The PDK used here is ASAP7 with modified .lib files: the timing, capacitance and power values were changed, while the .lef, .gds and wire RC files are unchanged. All results below are for the modified .lib, and differ from what the original PDK gives.

[src/rtl/ifetch_pkg.sv]
// Shared types and constants for the instruction-fetch front end.
package ifetch_pkg;

    localparam logic [31:0] NOP_INSTR = 32'h0000_0013;

    typedef struct packed {
        logic [31:0] pc;
        logic [31:0] instr;
        logic        error;
    } fetch_entry_t;

endpackage

[src/rtl/sync_fifo.sv]
// Single-clock FIFO with synchronous clear; the head word is read straight from storage.
module sync_fifo #(
    parameter int WIDTH = 8,
    parameter int DEPTH = 4
) (
    input  logic                       i_clk,
    input  logic                       i_rst,
    input  logic                       i_clr,
    input  logic                       i_push,
    input  logic [WIDTH-1:0]           i_data,
    input  logic                       i_pop,
    output logic [WIDTH-1:0]           o_data,
    output logic                       o_full,
    output logic                       o_empty,
    output logic [$clog2(DEPTH+1)-1:0] o_count
);

    localparam int AW = (DEPTH > 1) ? $clog2(DEPTH) : 1;
    localparam int CW = $clog2(DEPTH+1);

    logic [WIDTH-1:0] mem [DEPTH];
    logic [AW-1:0]    wr_ptr_reg;
    logic [AW-1:0]    rd_ptr_reg;
    logic [CW-1:0]    count_reg;
    logic             do_push;
    logic             do_pop;

    // Pointers wrap explicitly so DEPTH need not be a power of two.
    function automatic logic [AW-1:0] ptr_inc(input logic [AW-1:0] p);
        return (p == AW'(DEPTH-1)) ? '0 : p + AW'(1);
    endfunction

    assign o_full  = (count_reg == CW'(DEPTH));
    assign o_empty = (count_reg == '0);
    assign o_count = count_reg;
    assign o_data  = mem[rd_ptr_reg];

    assign do_pop  = i_pop && !o_empty;
    assign do_push = i_push && (!o_full || do_pop);

    always_ff @(posedge i_clk) begin
        if (i_rst || i_clr) begin
            wr_ptr_reg <= '0;
            rd_ptr_reg <= '0;
            count_reg  <= '0;
        end else begin
            if (do_push) wr_ptr_reg <= ptr_inc(wr_ptr_reg);
            if (do_pop)  rd_ptr_reg <= ptr_inc(rd_ptr_reg);
            if (do_push && !do_pop)
                count_reg <= count_reg + CW'(1);
            else if (do_pop && !do_push)
                count_reg <= count_reg - CW'(1);
        end
    end

    always_ff @(posedge i_clk) begin
        if (do_push) mem[wr_ptr_reg] <= i_data;
    end

endmodule

[src/rtl/ifetch_queue.sv]
// Prefetching instruction-fetch front end: pipelined bus reads feed a small
// queue towards decode, with redirect/flush and discard of stale responses.
module ifetch_queue #(
    parameter logic [31:0] INIT_PC         = 32'h1000_0000,
    parameter int          DEPTH           = 4,
    parameter int          MAX_OUTSTANDING = 2
) (
    input  logic        i_clk,
    input  logic        i_rst,
    input  logic        i_disable,
    input  logic        i_redirect,
    input  logic [31:0] i_redirect_pc,
    output logic        o_req_valid,
    output logic [31:0] o_req_addr,
    input  logic        i_req_ready,
    input  logic        i_rsp_valid,
    input  logic [31:0] i_rsp_data,
    input  logic        i_rsp_err,
    output logic        o_valid,
    output logic [31:0] o_instr,
    output logic [31:0] o_pc,
    output logic        o_error,
    input  logic        i_ready
);
    import ifetch_pkg::*;

    localparam int OCW = $clog2(DEPTH+1);
    localparam int OSW = $clog2(MAX_OUTSTANDING+1);
    localparam int SW  = OCW + 1;

    logic [31:0]    fetch_pc_reg;
    logic [OSW-1:0] outstanding_reg;
    logic [OSW-1:0] outstanding_next;
    logic [OSW-1:0] drop_cnt_reg;
    logic           halted_reg;

    logic [OCW-1:0] occupancy;
    logic           entry_full;
    logic           entry_empty;
    logic           entry_push;
    logic           entry_pop;
    fetch_entry_t   rsp_entry;
    fetch_entry_t   head_entry;

    logic [31:0]    rsp_pc;
    logic [OSW-1:0] addr_count;
    logic           addr_full;
    logic           addr_empty;

    logic           space_ok;
    logic           accept;
    logic           rsp_dec;

    // Stale in-flight requests still hold a reserved slot until their responses
    // are dropped, so they are subtracted from the reservation.
    assign space_ok = (SW'(occupancy) + SW'(outstanding_reg) - SW'(drop_cnt_reg)) < SW'(DEPTH);

    assign o_req_valid = !i_rst && !i_redirect && !i_disable && !halted_reg
                         && (outstanding_reg < OSW'(MAX_OUTSTANDING)) && space_ok;
    assign o_req_addr  = fetch_pc_reg;
    assign accept      = o_req_valid && i_req_ready;
    assign rsp_dec     = i_rsp_valid && (outstanding_reg != '0);

    assign entry_push = i_rsp_valid && (drop_cnt_reg == '0) && !i_redirect;
    assign entry_pop  = !entry_empty && i_ready;

    always_comb begin
        rsp_entry       = '0;
        rsp_entry.pc    = rsp_pc;
        rsp_entry.instr = i_rsp_data;
        rsp_entry.error = i_rsp_err;
    end

    assign outstanding_next = outstanding_reg + OSW'(accept) - OSW'(rsp_dec);

    sync_fifo #(
        .WIDTH ($bits(fetch_entry_t)),
        .DEPTH (DEPTH)
    ) u_entry_q (
        .i_clk   (i_clk),
        .i_rst   (i_rst),
        .i_clr   (i_redirect),
        .i_push  (entry_push),
        .i_data  (rsp_entry),
        .i_pop   (entry_pop),
        .o_data  (head_entry),
        .o_full  (entry_full),
        .o_empty (entry_empty),
        .o_count (occupancy)
    );

    // Not cleared on redirect: stale responses still pop their address here.
    sync_fifo #(
        .WIDTH (32),
        .DEPTH (MAX_OUTSTANDING)
    ) u_addr_q (
        .i_clk   (i_clk),
        .i_rst   (i_rst),
        .i_clr   (1'b0),
        .i_push  (accept),
        .i_data  (fetch_pc_reg),
        .i_pop   (i_rsp_valid),
        .o_data  (rsp_pc),
        .o_full  (addr_full),
        .o_empty (addr_empty),
        .o_count (addr_count)
    );

    always_ff @(posedge i_clk) begin
        if (i_rst) begin
            fetch_pc_reg    <= INIT_PC;
            outstanding_reg <= '0;
            drop_cnt_reg    <= '0;
            halted_reg      <= 1'b0;
        end else if (i_redirect) begin
            fetch_pc_reg    <= i_redirect_pc & ~32'd1;
            outstanding_reg <= outstanding_next;
            drop_cnt_reg    <= outstanding_next;
            halted_reg      <= 1'b0;
        end else begin
            if (accept) fetch_pc_reg <= fetch_pc_reg + 32'd4;
            outstanding_reg <= outstanding_next;
            if (i_rsp_valid && (drop_cnt_reg != '0))
                drop_cnt_reg <= drop_cnt_reg - OSW'(1);
            if (entry_push && i_rsp_err)
                halted_reg <= 1'b1;
        end
    end

    always_ff @(posedge i_clk) begin
        if (!i_rst) begin
            if (i_rsp_valid) assert (outstanding_reg != '0);
            assert (addr_count == outstanding_reg);
            assert (!(accept && addr_full));
            assert (!(i_rsp_valid && addr_empty));
            assert (!(entry_push && entry_full && !entry_pop));
        end
    end

    assign o_valid = !entry_empty;
    assign o_instr = o_valid ? head_entry.instr : NOP_INSTR;
    assign o_pc    = o_valid ? head_entry.pc : 32'd0;
    assign o_error = o_valid && head_entry.error;

endmodule

[config.mk]
export PLATFORM = asap7
export DESIGN_NAME = ifetch_queue
export DESIGN_NICKNAME = d
export VERILOG_FILES = /design/src/rtl/ifetch_pkg.sv /design/src/rtl/sync_fifo.sv /design/src/rtl/ifetch_queue.sv
export SDC_FILE = /design/constraint.sdc
export NUM_CORES = 1
export LEC_CHECK = 0
export BUFFER_PORTS_ARGS = -buffer_cell BUFx2_ASAP7_75t_R
export CAP_MARGIN = 40
export CORE_ASPECT_RATIO = 1.5
export CORE_MARGIN = 2
export CORE_UTILIZATION = 60
export CORNER = WC
export DETAILED_ROUTE_END_ITERATION = 8
export PLACE_DENSITY = 0.89
export SKIP_CTS_REPAIR_TIMING = 1
export SKIP_LAST_GASP = 1
export SYNTH_ARGS = -nofsm -noshare
export SYNTH_HDL_FRONTEND = slang
export SYNTH_SLANG_ARGS = --single-unit
export WC_NLDM_LIB_FILES = /design/modified/asap7sc7p5t_AO_RVT_SS_nldm_211120.lib /design/modified/asap7sc7p5t_INVBUF_RVT_SS_nldm_220122.lib /design/modified/asap7sc7p5t_OA_RVT_SS_nldm_211120.lib /design/modified/asap7sc7p5t_SIMPLE_RVT_SS_nldm_211120.lib /design/modified/asap7sc7p5t_SEQ_RVT_SS_nldm_220123.lib
[constraint.sdc]
# times in ps, capacitances in fF
create_clock -name i_clk -period 1120 [get_ports i_clk]
set_input_delay 224 -clock i_clk [delete_from_list [all_inputs] [get_ports i_clk]]
set_output_delay 224 -clock i_clk [all_outputs]
set_load 1 [all_outputs]
[asap7_excerpts/config.mk]
# Some lines of asap7/config.mk
# The design's config.mk overrides what is set with ?=.
export DONT_USE_CELLS          = *x1p*_ASAP7* *xp*_ASAP7*
export DONT_USE_CELLS          += SDF* ICG*
export IO_PLACER_H             ?= M4
export IO_PLACER_V             ?= M5
export PLACE_DENSITY ?= 0.60
export MIN_ROUTING_LAYER       ?= M2
export MIN_CLK_ROUTING_LAYER   ?= M4
export MAX_ROUTING_LAYER       ?= M7
[asap7_excerpts/tech.lef]
# Some lines of asap7/lef/asap7_tech_1x_201209.lef
LAYER M1
  TYPE ROUTING ;
  DIRECTION VERTICAL ;
  PITCH 0.036 ;
  WIDTH 0.018 ;
END M1
LAYER M2
  TYPE ROUTING ;
  DIRECTION HORIZONTAL ;
  WIDTH 0.018 ;
  PITCH 0.045 0.036 ;
END M2
LAYER M3
  TYPE ROUTING ;
  DIRECTION VERTICAL ;
  PITCH 0.036 ;
  WIDTH 0.018 ;
END M3
LAYER M4
  TYPE ROUTING ;
  DIRECTION HORIZONTAL ;
  PITCH 0.048 ;
  WIDTH 0.024 ;
END M4
LAYER M5
  TYPE ROUTING ;
  DIRECTION VERTICAL ;
  PITCH 0.048 ;
  WIDTH 0.024 ;
END M5
LAYER M6
  TYPE ROUTING ;
  DIRECTION HORIZONTAL ;
  PITCH 0.064 ;
  WIDTH 0.032 ;
END M6
LAYER M7
  TYPE ROUTING ;
  DIRECTION VERTICAL ;
  PITCH 0.064 ;
  WIDTH 0.032 ;
  TYPE ROUTING ;
  DIRECTION VERTICAL ;
END M7
# Some lines of asap7/lef/asap7sc7p5t_28_R_1x_220121a.lef
SITE asap7sc7p5t
  CLASS CORE ;
  SIZE 0.054 BY 0.270 ;
END asap7sc7p5t
[asap7_excerpts/setRC.tcl]
# Some lines of asap7/setRC.tcl
# Resistance in kohm and capacitance in fF, per um of wire. Final timing uses extracted values instead.
set_layer_rc -layer M2 -resistance 4.62311E-02 -capacitance 1.84542E-01
set_layer_rc -layer M3 -resistance 3.63251E-02 -capacitance 1.53955E-01
set_layer_rc -layer M4 -resistance 2.03083E-02 -capacitance 1.89434E-01
set_layer_rc -layer M5 -resistance 1.93005E-02 -capacitance 1.71593E-01
set_layer_rc -layer M6 -resistance 1.18619E-02 -capacitance 1.76146E-01
set_layer_rc -layer M7 -resistance 1.25311E-02 -capacitance 1.47030E-01
set_wire_rc -signal -resistance 3.23151E-02 -capacitance 1.73323E-01
set_wire_rc -clock -resistance 5.13971E-02 -capacitance 1.44549E-01
[asap7_excerpts/modified/cells.lib]
/* Modified .lib (not the original ASAP7 values) */
/* Excerpt of the modified library that the flow read. Cells: for some kinds of gate, the type with
   the most total area after synthesis of the first run. It also covers part of the worst setup path
   after synthesis of the first run. Some of that path's arcs have their delay table, with only the
   index points near the path's slews and loads. Of an arc's conditions, only those that set its
   delay on the path are kept. The other tables are samples, cut to their first index points. Units
   and nominal conditions, the same in each file, are given once. Everything else is left out. */
/* /design/modified/asap7sc7p5t_AO_RVT_SS_nldm_211120.lib (modified) */
library (asap7sc7p5t_AO_RVT_SS_nldm_211120) {
  delay_model : table_lookup;
  capacitive_load_unit (1,ff);
  leakage_power_unit : "1pW";
  time_unit : "1ps";
  voltage_unit : "1V";
  nom_voltage : 0.63;
  lu_table_template (delay_template_7x7_x1) {
    variable_1 : input_net_transition;
    variable_2 : total_output_net_capacitance;
  }
  power_lut_template (power_template_7x7_x1) {
    variable_1 : input_transition_time;
    variable_2 : total_output_net_capacitance;
  }
  cell (AO21x1_ASAP7_75t_R) {
    area : 0.08748;
    leakage_power () {
      value : 1324.32;
    }
    pin (Y) {
      direction : output;
      function : "(A1 * A2) + (B)";
      internal_power () {
        related_pin : "B";
        when : "(!A1 * !A2)";
        rise_power (power_template_7x7_x1) {
          index_1 ("5, 10");
          index_2 ("0.72, 1.44, 2.88");
          values ( \
            "0.100732, 0.104037, 0.106562", \
            "0.0978144, 0.101247, 0.104011" \
          );
        }
      }
    }
    pin (A1) {
      direction : input;
      capacitance : 0.586537;
    }
    pin (A2) {
      direction : input;
      capacitance : 0.602207;
    }
    pin (B) {
      direction : input;
      capacitance : 0.603221;
    }
  }
  cell (AOI211x1_ASAP7_75t_R) {
    area : 0.17496;
    pin (Y) {
      direction : output;
      function : "(!A1 * !B * !C) + (!A2 * !B * !C)";
      timing () {
        related_pin : "C";
        timing_sense : negative_unate;
        timing_type : combinational;
        when : "(!A1 * A2 * !B)";
        cell_rise (delay_template_7x7_x1) {
          index_1 ("20, 40");
          index_2 ("0.72, 1.44");
          values ( \
            "17.4252, 23.0467", \
            "21.3731, 27.4978" \
          );
        }
      }
    }
    pin (A1) {
      direction : input;
      capacitance : 0.867233;
    }
    pin (A2) {
      direction : input;
      capacitance : 0.960863;
    }
    pin (B) {
      direction : input;
      capacitance : 0.934932;
    }
    pin (C) {
      direction : input;
      capacitance : 1.03103;
    }
  }
}
/* /design/modified/asap7sc7p5t_INVBUF_RVT_SS_nldm_220122.lib (modified) */
library (asap7sc7p5t_INVBUF_RVT_SS_nldm_211120) {
  lu_table_template (delay_template_7x7_x1) {
    variable_1 : input_net_transition;
    variable_2 : total_output_net_capacitance;
  }
  cell (BUFx2_ASAP7_75t_R) {
    area : 0.0729;
    leakage_power () {
      value : 2225.36;
    }
    pin (Y) {
      direction : output;
      function : "A";
      timing () {
        related_pin : "A";
        timing_sense : positive_unate;
        timing_type : combinational;
        cell_rise (delay_template_7x7_x1) {
          index_1 ("10, 20, 40, 80");
          index_2 ("2.88, 5.76, 11.52");
          values ( \
            "30.0443, 39.1275, 56.953", \
            "33.4119, 42.5979, 60.3535", \
            "39.8961, 49.0907, 66.7666", \
            "49.7197, 59.0347, 76.8352" \
          );
        }
      }
    }
    pin (A) {
      direction : input;
      capacitance : 0.44572;
    }
  }
  cell (INVx1_ASAP7_75t_R) {
    area : 0.04374;
    leakage_power () {
      value : 530.369;
    }
    pin (Y) {
      direction : output;
      function : "!A";
      timing () {
        related_pin : "A";
        timing_sense : negative_unate;
        timing_type : combinational;
        cell_rise (delay_template_7x7_x1) {
          index_1 ("5, 10, 20");
          index_2 ("0.72, 1.44");
          values ( \
            "6.06098, 8.92021", \
            "7.14036, 10.0193", \
            "9.2781, 12.2176" \
          );
        }
      }
    }
    pin (A) {
      direction : input;
      capacitance : 0.746608;
    }
  }
}
/* /design/modified/asap7sc7p5t_OA_RVT_SS_nldm_211120.lib (modified) */
library (asap7sc7p5t_OA_RVT_SS_nldm_211120) {
  lu_table_template (delay_template_7x7_x1) {
    variable_1 : input_net_transition;
    variable_2 : total_output_net_capacitance;
  }
  cell (OA21x2_ASAP7_75t_R) {
    area : 0.10206;
    leakage_power () {
      value : 2695.33;
    }
    pin (Y) {
      direction : output;
      function : "(A1 * B) + (A2 * B)";
      timing () {
        related_pin : "A1";
        timing_sense : positive_unate;
        timing_type : combinational;
        cell_rise (delay_template_7x7_x1) {
          index_1 ("5, 10, 20");
          index_2 ("1.44, 2.88, 5.76");
          values ( \
            "20.5342, 24.4797, 31.3661", \
            "21.5753, 25.5262, 32.4149", \
            "23.9229, 27.855, 34.7489" \
          );
        }
      }
    }
    pin (A1) {
      direction : input;
      capacitance : 0.461705;
    }
    pin (A2) {
      direction : input;
      capacitance : 0.488632;
    }
    pin (B) {
      direction : input;
      capacitance : 0.478447;
    }
  }
}
/* /design/modified/asap7sc7p5t_SIMPLE_RVT_SS_nldm_211120.lib (modified) */
library (asap7sc7p5t_SIMPLE_RVT_SS_nldm_211120) {
  lu_table_template (delay_template_7x7_x1) {
    variable_1 : input_net_transition;
    variable_2 : total_output_net_capacitance;
  }
  power_lut_template (power_template_7x7_x1) {
    variable_1 : input_transition_time;
    variable_2 : total_output_net_capacitance;
  }
  cell (AND2x2_ASAP7_75t_R) {
    area : 0.08748;
    leakage_power () {
      value : 1648.68;
    }
    pin (Y) {
      direction : output;
      function : "(A * B)";
      timing () {
        related_pin : "B";
        timing_sense : positive_unate;
        timing_type : combinational;
        cell_rise (delay_template_7x7_x1) {
          index_1 ("40, 80");
          index_2 ("1.44, 2.88");
          values ( \
            "37.9799, 43.454", \
            "46.9175, 52.5532" \
          );
        }
      }
    }
    pin (A) {
      direction : input;
      capacitance : 0.460921;
    }
    pin (B) {
      direction : input;
      capacitance : 0.5051;
    }
  }
  cell (FAx1_ASAP7_75t_R) {
    area : 0.20412;
    leakage_power () {
      value : 3879.99;
    }
    pin (CON) {
      direction : output;
      function : "(!A * !B) + (!A * !CI) + (!B * !CI)";
      timing () {
        related_pin : "A";
        timing_sense : negative_unate;
        timing_type : combinational;
        cell_rise (delay_template_7x7_x1) {
          index_1 ("5, 10");
          index_2 ("0.72, 1.44");
          values ( \
            "30.4753, 40.2247", \
            "32.2555, 42.0347" \
          );
        }
      }
    }
    pin (SN) {
      direction : output;
      function : "(A * B * !CI) + (A * !B * CI) + (!A * B * CI) + (!A * !B * !CI)";
    }
    pin (A) {
      direction : input;
      capacitance : 1.93363;
    }
    pin (B) {
      direction : input;
      capacitance : 2.11574;
    }
    pin (CI) {
      direction : input;
      capacitance : 1.60551;
    }
  }
  cell (NAND2x1_ASAP7_75t_R) {
    area : 0.08748;
    leakage_power () {
      value : 1070.89;
    }
    pin (Y) {
      direction : output;
      function : "(!A) + (!B)";
      timing () {
        related_pin : "A";
        timing_sense : negative_unate;
        timing_type : combinational;
        cell_rise (delay_template_7x7_x1) {
          index_1 ("5, 10, 20");
          index_2 ("0.72, 1.44");
          values ( \
            "12.077, 15.9064", \
            "13.4035, 17.2658", \
            "16.2578, 20.0966" \
          );
        }
      }
    }
    pin (A) {
      direction : input;
      capacitance : 0.989642;
    }
    pin (B) {
      direction : input;
      capacitance : 0.989155;
    }
  }
  cell (NOR2x1_ASAP7_75t_R) {
    area : 0.08748;
    leakage_power () {
      value : 1636.56;
    }
    pin (Y) {
      direction : output;
      function : "(!A * !B)";
      timing () {
        related_pin : "A";
        timing_sense : negative_unate;
        timing_type : combinational;
        cell_rise (delay_template_7x7_x1) {
          index_1 ("5, 10");
          index_2 ("0.72, 1.44, 2.88");
          values ( \
            "13.2475, 17.6651, 26.4038", \
            "14.798, 19.2483, 28.023" \
          );
        }
      }
      internal_power () {
        related_pin : "B";
        rise_power (power_template_7x7_x1) {
          index_1 ("5, 10");
          index_2 ("0.72, 1.44");
          values ( \
            "0.189807, 0.192569", \
            "0.184718, 0.188031" \
          );
        }
      }
    }
    pin (A) {
      direction : input;
      capacitance : 1.12825;
    }
    pin (B) {
      direction : input;
      capacitance : 1.14678;
    }
  }
  cell (OR3x1_ASAP7_75t_R) {
    area : 0.08748;
    leakage_power () {
      value : 757.096;
    }
    pin (Y) {
      direction : output;
      function : "(A) + (B) + (C)";
    }
    pin (A) {
      direction : input;
      capacitance : 0.67549;
    }
    pin (B) {
      direction : input;
      capacitance : 0.628411;
    }
    pin (C) {
      direction : input;
      capacitance : 0.629052;
    }
  }
  cell (OR5x1_ASAP7_75t_R) {
    area : 0.11664;
    pin (Y) {
      direction : output;
      function : "(A) + (B) + (C) + (D) + (E)";
      timing () {
        related_pin : "D";
        timing_sense : positive_unate;
        timing_type : combinational;
        cell_fall (delay_template_7x7_x1) {
          index_1 ("20, 40");
          index_2 ("0.72, 1.44, 2.88");
          values ( \
            "68.2641, 74.9242, 85.4422", \
            "71.3583, 78.013, 88.5238" \
          );
        }
      }
    }
    pin (A) {
      direction : input;
      capacitance : 0.594161;
    }
    pin (B) {
      direction : input;
      capacitance : 0.534729;
    }
    pin (C) {
      direction : input;
      capacitance : 0.532829;
    }
    pin (D) {
      direction : input;
      capacitance : 0.534403;
    }
    pin (E) {
      direction : input;
      capacitance : 0.580154;
    }
  }
  cell (TIELOx1_ASAP7_75t_R) {
    area : 0.04374;
    leakage_power () {
      value : 1.69819;
    }
    pin (L) {
      direction : output;
      function : "0";
    }
  }
  cell (XNOR2x2_ASAP7_75t_R) {
    area : 0.16038;
    leakage_power () {
      value : 2131.97;
    }
    pin (Y) {
      direction : output;
      function : "(A * B) + (!A * !B)";
      timing () {
        related_pin : "A";
        timing_sense : positive_unate;
        timing_type : combinational;
        when : "B";
        cell_rise (delay_template_7x7_x1) {
          index_1 ("5, 10, 20");
          index_2 ("1.44, 2.88, 5.76");
          values ( \
            "26.4252, 31.302, 39.7283", \
            "27.5219, 32.4004, 40.8275", \
            "29.6833, 34.5529, 42.9826" \
          );
        }
      }
    }
    pin (A) {
      direction : input;
      capacitance : 1.11872;
    }
    pin (B) {
      direction : input;
      capacitance : 1.0649;
    }
  }
}
/* /design/modified/asap7sc7p5t_SEQ_RVT_SS_nldm_220123.lib (modified) */
library (asap7sc7p5t_SEQ_RVT_SS_nldm_220123) {
  lu_table_template (delay_template_7x7) {
    variable_1 : input_net_transition;
    variable_2 : total_output_net_capacitance;
  }
  power_lut_template (passive_power_template_7x1) {
    variable_1 : input_transition_time;
  }
  cell (DFFHQNx1_ASAP7_75t_R) {
    area : 0.2916;
    leakage_power () {
      value : 2424.14;
    }
    pin (QN) {
      direction : output;
      function : "IQN";
      timing () {
        related_pin : "CLK";
        timing_sense : non_unate;
        timing_type : rising_edge;
        cell_rise (delay_template_7x7) {
          index_1 ("5, 10, 20");
          index_2 ("0.72, 1.44");
          values ( \
            "55.1148, 61.2278", \
            "56.5604, 62.6692", \
            "59.5046, 65.6094" \
          );
        }
      }
    }
    pin (CLK) {
      direction : input;
      capacitance : 0.531499;
      internal_power () {
        when : "(!D * !QN)";
        fall_power (passive_power_template_7x1) {
          index_1 ("5, 10, 20");
          values ( \
            "0.604745, 0.601927, 0.596437" \
          );
        }
      }
    }
    pin (D) {
      direction : input;
      capacitance : 0.624424;
    }
    ff (IQN,IQNN) {
      clocked_on : "CLK";
      next_state : "!D";
    }
  }
}
The following results are with the modified .lib, not the original.
-- After elaboration in Yosys (flattened, before gate mapping)
Memory sizes are Yosys's and may differ from the RTL's. A register that Yosys moved wholly into a read port is not among the register bits.
Index checks and enable logic that the tools add are counted.
- register bits after elaboration: 48
- memory bits (writable): 324
- input bits: 72
- output and inout bits: 99
- logic and storage cells: 101
- memories: 2
- $add $sub $neg: 14
- magnitude comparators: 2
- eq/ne operators: 4
- mux-type cells: 22
- reduce and logical (&&, ||, !) cells: 46
- memories (memory ; words ; bits a word ; rd ports ; clocked after Yosys merged registers in ; write ports ; line ; text):
    u_entry_q.mem ; 4 ; 65 ; 1 ; 1 ; 1 ; sync_fifo.sv:21 ; logic [WIDTH-1:0] mem [DEPTH];
    u_addr_q.mem ; 2 ; 32 ; 1 ; 1 ; 1 ; sync_fifo.sv:21 ;
- operators with widths (kind ; number):
    two-way mux 32 bit ; 4
    adder 32 x 3 -> 32 bit (second input constant) ; 1
    logical AND 1 bit ; 21
    two-way mux 2 bit ; 8
    logical NOT 1 bit ; 12
    nonzero test 2 bit ; 6
    two-way mux 1 bit ; 8
    adder 2 x 1 -> 2 bit (second input constant) ; 3
    == test 2 bit (second input constant) ; 3
    two-way mux 3 bit ; 2
    adder 3 x 2 -> 4 bit ; 1
    logical NOT 2 bit ; 2
    less-than comparator 4 x 3 -> 1 bit (second input constant) ; 1
    subtractor 2 x 1 -> 2 bit (second input constant) ; 2
    subtractor 4 x 2 -> 4 bit ; 1
    adder 3 x 1 -> 3 bit (second input constant) ; 1
    == test 3 bit (second input constant) ; 1
    logical NOT 3 bit ; 1
    logical OR 1 bit ; 3
    subtractor 3 x 1 -> 3 bit (second input constant) ; 1
    adder 1 bit (second input constant) ; 2
    adder 2 x 1 -> 2 bit ; 1
    less-than comparator 2 bit (second input constant) ; 1
    OR reduction 2 bit ; 1
    subtractor 2 x 1 -> 2 bit ; 1

-- Depth between registers and ports, before layout
Gate-level depths: netlist of the first run.
- word-level depth: 12
- depth in mapped cells: 11
- gate-level depth less buffers: 8

-- Modules after synthesis
Synthesis of the first run repeated with hierarchy kept, for this count alone.
- cells, all modules: 2156
- area, all modules: 268.782 sq um
- by module, submodules not included (module ; times used ; cells an instance ; area each (sq um) ; sequential area each (sq um)):
    sync_fifo at u_entry_q ; 1 ; 1419 ; 180.967 ; 78.440
    sync_fifo at u_addr_q ; 1 ; 349 ; 45.111 ; 20.120
    ifetch_queue ; 1 ; 388 ; 42.705 ; 10.498

-- Worst setup path before layout of the first run
Ideal clock, no wire load.
- path type: in2out
- start: input i_rst
- end: output o_req_valid
- arrival: 442.0 ps
- required time: 896.0 ps
- slack: 454.0 ps
- stages: 5
- buffers on the path: 2
- cell sequence: BUFx2 OR5x1 AOI211x1 BUFx2 AND2x2
- word-level cells in the longest chain between the ends: 6
- ends and longest elaborated chain (what ; line ; text):
    start, declared ; ifetch_queue.sv:9 ; input logic i_rst,
    logical NOT 1 bit ; - ;
    logical AND 1 bit (3 in a row) ; ifetch_queue.sv:58 ; assign o_req_valid = !i_rst && !i_redirect && !i_disable && !halted_reg
    logical AND 1 bit (2 in a row) ; ifetch_queue.sv:59 ; && (outstanding_reg < OSW'(MAX_OUTSTANDING)) && space_ok;
    end, declared ; ifetch_queue.sv:13 ; output logic o_req_valid,
Every way passes these cells.

-- Use of the excerpt's cells after synthesis of the first run
- instances and area (cell type ; number ; area (sq um)):
    DFFHQNx1 ; 368 ; 107.309
    NOR2x1 ; 285 ; 24.932
    AO21x1 ; 277 ; 24.232
    NAND2x1 ; 235 ; 20.558
    OA21x2 ; 169 ; 17.248
    BUFx2 ; 164 ; 11.956
    INVx1 ; 212 ; 9.273
    AND2x2 ; 22 ; 1.925
    OR3x1 ; 18 ; 1.575
    XNOR2x2 ; 8 ; 1.283
    OR5x1 ; 6 ; 0.700
    AOI211x1 ; 2 ; 0.350
    FAx1 ; 1 ; 0.204
    TIELOx1 ; 1 ; 0.044
    types not in the excerpt (20) ; 249 ; 29.014
    total ; 2017 ; 250.601

-- Cell delays on the worst setup path before layout of the first run
Ideal clock, no wire load.
- path type: in2out
- input arrival: 224.0 ps
- arc by arc (cell type ; pins ; edges ; input slew (ps) ; fanout ; output load (fF) ; arc delay (ps) ; arrival at the output (ps)):
    BUFx2 ; A to Y ; fall to fall ; 0.0 ; 5 ; 3.50 ; 30.8 ; 254.8
    OR5x1 ; D to Y ; fall to fall ; 23.6 ; 2 ; 1.95 ; 79.2 ; 333.9
    AOI211x1 ; C to Y ; fall to rise ; 37.0 ; 2 ; 0.91 ; 22.4 ; 356.3
    BUFx2 ; A to Y ; rise to rise ; 30.6 ; 10 ; 5.94 ; 46.6 ; 402.9
    AND2x2 ; B to Y ; rise to rise ; 45.2 ; 2 ; 1.44 ; 39.1 ; 442.0
- arrival: 442.0 ps
- required time: 896.0 ps
- slack: 454.0 ps

The following results are with the modified .lib, not the original.
==> reports/results.ini, run 1 <==
[cts]
tritoncts = built
htree_levels = 1
cts_buffer_depth = 3
path_clk_slew_ps = 24
cts_root_buffer = BUFx8
cts_buffers = 22
clock-sinks = 368
clock_latency_ps = 121

[worst_setup_path]
cp_data_arrival_time_ps = 606
path_buf_inv = 2
worstSetupEndpointType = output port
crit_path_start_kind = flip-flop
slowest_stage = DFFHQNx3
crit_path_cell_trace = BUFx3 -> NAND2x1 -> OA211x2 -> OA21x2 -> BUFx2
cpLargestDelayFamily = buffers and inverters
critPathRequiredTime_ps = 896
cpPeakStageDelay_ps = 166
critical_path.max_fanout = 60
worstSetupPathType = flip-flop to output port

[power_and_ir_drop]
power_frac_seq = 0.510
combPwrFrac = 0.180
total_power_w = 0.00112
p_int_w = 0.000887
p_sw_w = 0.000225
power_density_nw_per_um2 = 4160
ir_worst_vdd_mv = 3.39
p_clk_frac = 0.310
leakage_nw = 3080
swShare = 0.202

[synth]
yosysSeqAreaShare = 0.428
synth_top_area_frac = 0.428
netlist_instances = 2017
synthArstFlopShare = 0
synth_cell_types = 34
yosysMostFrequentCell = DFFHQNx1
yosys.area.top_type = DFFHQNx1
synth_flop_cell = DFFHQNx1
yosys_register_bits = 368
synth_commonest_cells = DFFHQNx1 (368), NOR2x1 (285), AO21x1 (277), NAND2x1 (235), INVx1 (212)
syn_area_um2 = 251
synth.area.top_cells = DFFHQNx1 (43%), NOR2x1 (9.9%), AO21x1 (9.7%), NAND2x1 (8.2%), OA21x2 (6.9%)
syn_area_per_cell_um2 = 0.124
yosys_warnings = 1

[global_routing]
use_m2 = 0.206
grt_pass1_vias = 15300
grt_pass1_wl_um = 7400
grt_use_m3 = 0.191
grt_max_degree = 79
globalRoute.totalOverflow = 0
m4_usage = 0.0260
grt-busiest-layer = M2
gr-usage-all-layers = 0.0906

[final_layout]
fin_nets = 2139
largest_register_ffs = 256
diodes = 0
synthToLayoutAreaGrowth_pct = 6.96
largest-register = u_entry_q.mem
drive_above_1_share = 0.279
fin_cells = 2263
utilization = 0.649

[floorplan]
ios = 171
start_util = 0.607
die_w_um = 20.7
row_count = 92
core_um2 = 413
die_area_um2 = 600
die_y_um = 29.0

[sta]
skew_ps = 12.5
period_needed_ps = 830
worst_slack_ps = 290
relSlewSlack = 0.191
hold_viol_final = 0
setup-tns-final_ps = 0
grt_setup_unrepaired = no
max_freq_mhz = 1200
tightestPinTransition_ps = 259
drv_slew = 0
fin_crit_sh = 0.741
setup_viol = 0

[route]
drtIter0Drc = 473
drt-total-wl_um = 4670
drcViolationCount = 0
viasPerCell = 7.34
antenna_left = 0
firstDrtPassIters = 5
vias = 16600
wl_per_cell_um = 2.06

[placement]
place_ws_ps = 348
hpwl_um = 3100
placed_cells = 2224
port_buffers = 167
gp_congestion = 0.549

[worst_hold_path]
hp-class = flip-flop to flip-flop

[run_status]
status = completed

[flow_run]
cap_violations = 0

metrics by stage:
step | hold slack [ps] | instance area, µm²
after floorplan | 73.2 | 251
after global placement | 74.7 | 259
after detailed placement | 74.4 | 259
after CTS | 74.9 | 267
after global routing | 76.0 | 268
final | 74.6 | 268
kinds of logic after synthesis:
group                      after synthesis  synth area share
xor gates and xnor gates                11           0.00710
adders and majority gates                1          0.000815
AOI/OAI and AO/OA                      639             0.259
and+or+nand+nor                        619             0.219
DFF                                    368             0.428
buffers and inverters                  378            0.0859
other                                    1          0.000175
area by class of cell:
| cell class | count | area [µm²] |
|---|---|---|
| tie cells | 2 | 0.0875 |
| well taps | 184 | 5.37 |
| repair buffers | 190 | 15.4 |
| clock buffers | 33 | 8.51 |
| clock inverters | 4 | 0.277 |
| multi-input cells | 1270 | 122 |
| inverters | 212 | 9.29 |
| flip-flops and latches | 368 | 107 |
| fillers | 2086 | 145 |
placed cells by master (no fill, tap or decap), drive strengths merged, types with 5 or more instances in the layout:
cell type  count
AOI21          8
AO21         277
AO32          13
OAI21          6
AND2          22
OA21         169
AO22          10
DFFHQN       368
OR3           20
BUF          223
OR5            6
NOR2         285
AO221         10
NAND2        235
INV          216
OA211        141
AND3          20
AND4           7
OR4           14
AND5           5
XNOR2          9
power by group through the flow:
stage,Clock (W),Sequential [W],Combinational [W]
finish,0.000346,0.000569,0.000201
global route,0.000357,0.000571,0.000211
CTS,0.000348,0.000569,0.000201
detailed placement,0,0.000582,0.000200
global placement,0,0.000581,0.000197
floorplan,0,0.000577,0.000176
per-layer routing:
| layer | share of wire | vias to the layer above | wire (µm) |
|---|---|---|---|
| M7 | 0 | - | 0 |
| M4 | 0.11 | 102 | 530 |
| M6 | 0 | 0 | 0 |
| M5 | 0.022 | 0 | 101 |
| M2 | 0.37 | 8839 | 1750 |
| M1 | - | 6737 | - |
| M3 | 0.49 | 941 | 2290 |
path summary, 6_finish.rpt:
path	from	depth (start not counted)	slack, ps	to
worst min-delay path	u_addr_q.mem[1][30]	2	75	u_addr_q.mem[1][30]
worst min register to register	u_addr_q.mem[1][30]	2	75	u_addr_q.mem[1][30]
worst max-delay path	flip-flop	5	290	o_instr[25]
worst max register to register	u_entry_q.o_count[1]	7	493	o_req_addr[2]
worst register-to-register path, stage by stage (launching register included):
cell and delay [ps]:
DFFHQNx1 87, INVx1 24, FAx1 119, OA211x2 65, AOI211x1 79, AND3x1 142
XNOR2x2 69, AO22x1 32
Note: power is estimated with default switching activity, not from simulation.
==> inputs of run 2 (changes only) <==
--- a/config.mk
+++ b/config.mk
@@ -5,14 +5,15 @@
 export SDC_FILE = /design/constraint.sdc
 export NUM_CORES = 1
 export LEC_CHECK = 0
+export ABC_AREA = 1
 export BUFFER_PORTS_ARGS = -buffer_cell BUFx2_ASAP7_75t_R
 export CAP_MARGIN = 40
 export CORE_ASPECT_RATIO = 1.5
 export CORE_MARGIN = 2
-export CORE_UTILIZATION = 60
+export CORE_UTILIZATION = 54
 export CORNER = WC
 export DETAILED_ROUTE_END_ITERATION = 8
-export PLACE_DENSITY = 0.89
+export PLACE_DENSITY = 0.85
 export SKIP_CTS_REPAIR_TIMING = 1
 export SKIP_LAST_GASP = 1
 export SYNTH_ARGS = -nofsm -noshare
==> constraint.sdc (replaced) <==
# times in ps, capacitances in fF
create_clock -name i_clk -period 730 [get_ports i_clk]
set_input_delay 146 -clock i_clk [delete_from_list [all_inputs] [get_ports i_clk]]
set_output_delay 146 -clock i_clk [all_outputs]
set_load 1 [all_outputs]
The following results are with the modified .lib, not the original.
==> reports/results.ini, run 2 <==
[run_status]
status = completed

[floorplan]
row_count = 97
die_area_um2 = 660
ios = 171
start_util = 0.549
core_um2 = 460
die_w_um = 21.7
die_y_um = 30.5

[final_layout]
largest_register_ffs = 256
final_common_cell = DFFHQNx1
mostFrequentLayoutCells = DFFHQNx1 (365), AO21x1 (341), NAND2x1 (326)
diodes = 0
fin_nets = 2119
drive_above_1_share = 0.286
synthToLayoutAreaGrowth_pct = 7.32
fin_cells = 2256
largest-register = u_entry_q.mem

[synth]
netlist_instances = 1977
synth-compound-area-share = 0.310
synthAdderAreaFrac = 0.000809
synthSimpleGateAreaFrac = 0.176
synth_flop_cell = DFFHQNx1
synth_comb_area_leader = compound AO/OA/AOI/OAI gates
synthArstFlopShare = 0
yosys_warnings = 1
yosys.area.top_type = DFFHQNx1
synthXorXnorAreaFrac = 0.00699
syn_area_um2 = 252
yosysSeqAreaShare = 0.425
syn_area_per_cell_um2 = 0.128
synth_commonest_cells = DFFHQNx1 (368), AO21x1 (341), NAND2x1 (326), OA21x2 (300), INVx1 (152)
yosysMostFrequentCell = DFFHQNx1
yosys_register_bits = 368
synth_cell_types = 36
synth.area.top_cells = DFFHQNx1 (43%), OA21x2 (12%), AO21x1 (12%), NAND2x1 (11%), AOI21x1 (3.6%)
synth_top_area_frac = 0.425

[placement]
hpwl_um = 3390
place_ws_ps = 144
gp_congestion = 0.555
port_buffers = 167
placed_cells = 2215

[route]
drcViolationCount = 0
drt-m2-wl_um = 1830
wl_m3_um = 2480
vias = 16700
routed.top_layer = M5
drt-total-wl_um = 4900
firstDrtPassIters = 4
viasPerCell = 7.41
antenna_left = 0
drtIter0Drc = 378
route.m4.wl_um = 460
wl_per_cell_um = 2.17

[sta]
drv_slew = 0
max_freq_mhz = 1470
whs_ps = 54.4
setup-tns-final_ps = 0
relSlewSlack = 0.338
period_needed_ps = 680
grt_setup_unrepaired = no
worst_slack_ps = 49.8
setup_viol = 0
fin_crit_sh = 0.932
hold_viol_final = 0
skew_ps = 11.3
tightestPinTransition_ps = 212

[global_routing]
grt_pass1_vias = 15400
gr-usage-all-layers = 0.0871
grt_max_degree = 71
globalRoute.totalOverflow = 0
grt_pass1_wl_um = 7750

[power_and_ir_drop]
p_int_w = 0.00132
p_sw_w = 0.000335
total_power_w = 0.00166
power_frac_seq = 0.506
power_density_nw_per_um2 = 6140
swShare = 0.202
leakage_nw = 3350
p_clk_frac = 0.321
ir_worst_vdd_mv = 2.97
combPwrFrac = 0.174

[worst_setup_path]
critPathRequiredTime_ps = 584
worstSetupEndpointType = output port
worstSetupPathType = flip-flop to output port
crit_path_start_kind = flip-flop
cp_data_arrival_time_ps = 534
slowest_stage = DFFHQNx3
cpLargestDelayFamily = buffers and inverters
critical_path.max_fanout = 53
crit_path_cell_trace = INVx3 -> BUFx24 -> BUFx3 -> AO21x1 -> AOI21x1 -> BUFx2
path_buf_inv = 4
cpPeakStageDelay_ps = 126

[cts]
cts_root_buffer = BUFx8
clock-sinks = 368
cts_buffers = 23
cts_buffer_depth = 3
clock_latency_ps = 120
htree_levels = 1
path_clk_slew_ps = 23
tritoncts = built

[flow_run]
cap_violations = 0

[worst_hold_path]
hp-class = primary input to flip-flop

## run 2: cell count changes after synthesis, sizes merged, moves of 12 or more
cell,previous run,this run
NOR2,285,96
OA211,141,5
OA21,169,300
NAND2,235,329
AOI21,8,77
AO21,277,341
INV,212,155
OAI21,6,41
AND2,22,6
NAND3,1,16
AO22,10,23
OR4,14,1
AO32,13,1
## run 2: final timing paths
kind	from	to	slack, ps	depth (start not counted)
worst min register to register	u_entry_q.rd_ptr_reg[0]	flip-flop	71	1
worst min-delay path	i_redirect_pc[16]	o_req_addr[16]	54	3
worst max register to register	outstanding_reg[1]	u_addr_q.mem[0][28]	189	14
worst max-delay path	flip-flop	o_instr[2]	50	6
## run 2: kinds of logic (layout without fill, tap and decap cells)
family | count (synthesis) | after routing
and+or+nand+nor | 487 | 487
other | 1 | 2
buffers and inverters | 319 | 403
DFF | 368 | 368
adders and majority gates | 1 | 1
AOI/OAI and AO/OA | 790 | 790
xor gates and xnor gates | 11 | 11
## run 2: power by group through the flow
stage	registers, W	clock network (W)	logic (W)
global placement	0.000860	0	0.000282
CTS	0.000841	0.000536	0.000289
floorplan	0.000852	0	0.000254
finish	0.000841	0.000533	0.000289
global route	0.000844	0.000550	0.000302
detailed placement	0.000861	0	0.000288
## run 2: layer usage
layer / track usage / up-vias
M1: - / 6643
M7: 0 / -
M3: 0.186 / 801
M5: 0.0186 / 0
M2: 0.193 / 9166
M6: 0 / 0
M4: 0.0251 / 101
## run 2: layout make-up
type                            count  area [µm²]
Clock inverter                      9       0.656
Multi-Input combinational cell   1289         125
Clock buffer                       32        8.31
Fill cell                        2209         189
Timing Repair Buffer              207        17.2
Inverter                          155        7.00
Tap cell                          194        5.66
Tie cell                            2      0.0875
Sequential cell                   368         107
## run 2: worst min-delay path, cell delays in order
cell and delay [ps]:
BUFx2 23, NAND2x1 15, OAI21x1 8
## run 2: stage by stage
stage	utilization	area, µm²
final	0.589	271
after global routing	0.589	271
after CTS	0.589	271
after detailed placement	0.570	262
after global placement	0.568	261
after floorplan	-	252
==> inputs of run 3 (changes only) <==
--- a/config.mk
+++ b/config.mk
@@ -10,10 +10,10 @@
 export CAP_MARGIN = 40
 export CORE_ASPECT_RATIO = 1.5
 export CORE_MARGIN = 2
-export CORE_UTILIZATION = 54
+export CORE_UTILIZATION = 60
 export CORNER = WC
 export DETAILED_ROUTE_END_ITERATION = 8
-export PLACE_DENSITY = 0.85
+export PLACE_DENSITY = 0.93
 export SKIP_CTS_REPAIR_TIMING = 1
 export SKIP_LAST_GASP = 1
 export SYNTH_ARGS = -nofsm -noshare
==> constraint.sdc (replaced) <==
# times in ps, capacitances in fF
create_clock -name i_clk -period 850 [get_ports i_clk]
set_input_delay 170 -clock i_clk [delete_from_list [all_inputs] [get_ports i_clk]]
set_output_delay 170 -clock i_clk [all_outputs]
set_load 1 [all_outputs]
The following results are with the modified .lib, not the original.
==> reports/results.ini, run 3 (synthesis results as in run 2) <==
[run_status]
status = completed

[global_routing]
globalRoute.totalOverflow = 0
grt_pass1_vias = 15400
grt_max_degree = 93
gr-usage-all-layers = 0.0930
grt_pass1_wl_um = 7710

[route]
viasPerCell = 7.47
vias = 16700
wl_m3_um = 2440
route.m4.wl_um = 494
routed.top_layer = M5
drt-m2-wl_um = 1750
drt-total-wl_um = 4790
drcViolationCount = 0
firstDrtPassIters = 4
drtIter0Drc = 342
wl_per_cell_um = 2.14
antenna_left = 0

[worst_setup_path]
worstSetupPathType = flip-flop to output port
slowest_stage = DFFHQNx1
worstSetupEndpointType = output port
cp_common_cell = NAND2x1
cpPeakStageDelay_ps = 92
critPathRequiredTime_ps = 680
critical_path.max_fanout = 28
crit_path_cell_trace = NAND2x1 -> INVx1 -> NAND2x1 -> INVx3 -> BUFx24 -> BUFx3 -> AOI21x1 -> BUFx2
crit_path_start_kind = flip-flop
cp_data_arrival_time_ps = 523

[final_layout]
fin_nets = 2115
nFillCells = 1895
synthToLayoutAreaGrowth_pct = 6.91
mostFrequentLayoutCells = DFFHQNx1 (365), AO21x1 (341), NAND2x1 (326)
final_common_cell = DFFHQNx1
largest_register_ffs = 256
diodes = 0
largest-register = u_entry_q.mem
drive_above_1_share = 0.284

[floorplan]
die_area_um2 = 604
row_count = 92
start_util = 0.609
die_y_um = 29.1
core_um2 = 414
ios = 171
die_w_um = 20.7

[cts]
path_clk_slew_ps = 23
tritoncts = built
clock-sinks = 368
cts_root_buffer = BUFx8
htree_levels = 1
cts_buffer_depth = 3
clock_latency_ps = 121
cts_buffers = 22

[power_and_ir_drop]
leakage_nw = 3330
ir_worst_vdd_mv = 4.79
power_frac_seq = 0.515
p_int_w = 0.00111
combPwrFrac = 0.178
power_density_nw_per_um2 = 5200
p_sw_w = 0.000288
swShare = 0.205
p_clk_frac = 0.308

[sta]
grt_setup_unrepaired = no
skew_ps = 11.5
fin_crit_sh = 0.815
worst_slack_ps = 157
tightestPinTransition_ps = 277
relSlewSlack = 0.135
drv_slew = 0
setup-tns-final_ps = 0
setup_viol = 0
max_freq_mhz = 1440
hold_viol_final = 0
period_needed_ps = 693

[worst_hold_path]
hp-class = flip-flop to flip-flop

[placement]
gp_congestion = 0.555
hpwl_um = 3320
place_ws_ps = 203
port_buffers = 167

[flow_run]
cap_violations = 0

## run 3: cell count changes in the layout (fill, tap and decap cells not counted)
cell and change:
BUFx3 +4, INVx3 +2, INVx6 -2, BUFx10 -4, BUFx24 +1, BUFx16f +1
INVx5 +2, BUFx6f -8
## run 3: power by group through the flow
| stage | Sequential, W | Clock, W | Combinational [W] |
|---|---|---|---|
| 2_1_floorplan | 0.000732 | 0 | 0.000218 |
| 3_5_place_dp | 0.000740 | 0 | 0.000248 |
| 3_3_place_gp | 0.000738 | 0 | 0.000241 |
| 4_1_cts | 0.000723 | 0.000434 | 0.000250 |
| 5_1_grt | 0.000725 | 0.000446 | 0.000261 |
| 6_report | 0.000722 | 0.000432 | 0.000250 |
## run 3: critical path, delay by kind of cell (launching register included)
family          cells  cell delay [ps]
flops               1               92
compound gates      1               34
buf+inv             5              201
simple gates        2               60
## run 3: metal layers
layer  GRT usage  vias up
M4        0.0239       97
M3         0.199      906
M1             -     6635
M6             0        0
M2         0.210     9109
M5        0.0159        0
M7             0        -
## run 3: final timing paths
path | startpoint | endpoint | cells after the start | slack (ps)
min | halted_reg | halted_reg | 1 | 72
min reg2reg | halted_reg | halted_reg | 1 | 72
max reg2reg | outstanding_reg[1] | u_addr_q.mem[0][5] | 14 | 285
max | u_entry_q.o_count[0] | o_pc[16] | 8 | 157
## run 3: per-stage QoR
step	util	cells	total power, W	hold slack [ps]	instance area [µm²]
CTS	0.651	2242	0.00141	72.4	270
floorplan	-	1978	0.000951	65.3	252
detailed placement	0.631	2202	0.000988	71.8	261
global placement	0.627	2198	0.000980	70.1	260
global route	0.651	2242	0.00143	72.6	270
finish	0.651	2242	0.00140	72.5	270
## run 3: final cells by class
cell class,count,area (µm²),area share
multi-input cells,1289,125,0.462
flip-flops and latches,368,107,0.398
repair buffers,204,17.0,0.0632
clock buffers,29,7.58,0.0281
inverters,155,6.98,0.0259
well taps,184,5.37,0.0199
clock inverters,11,0.787,0.00292
tie cells,2,0.0875,0.000324
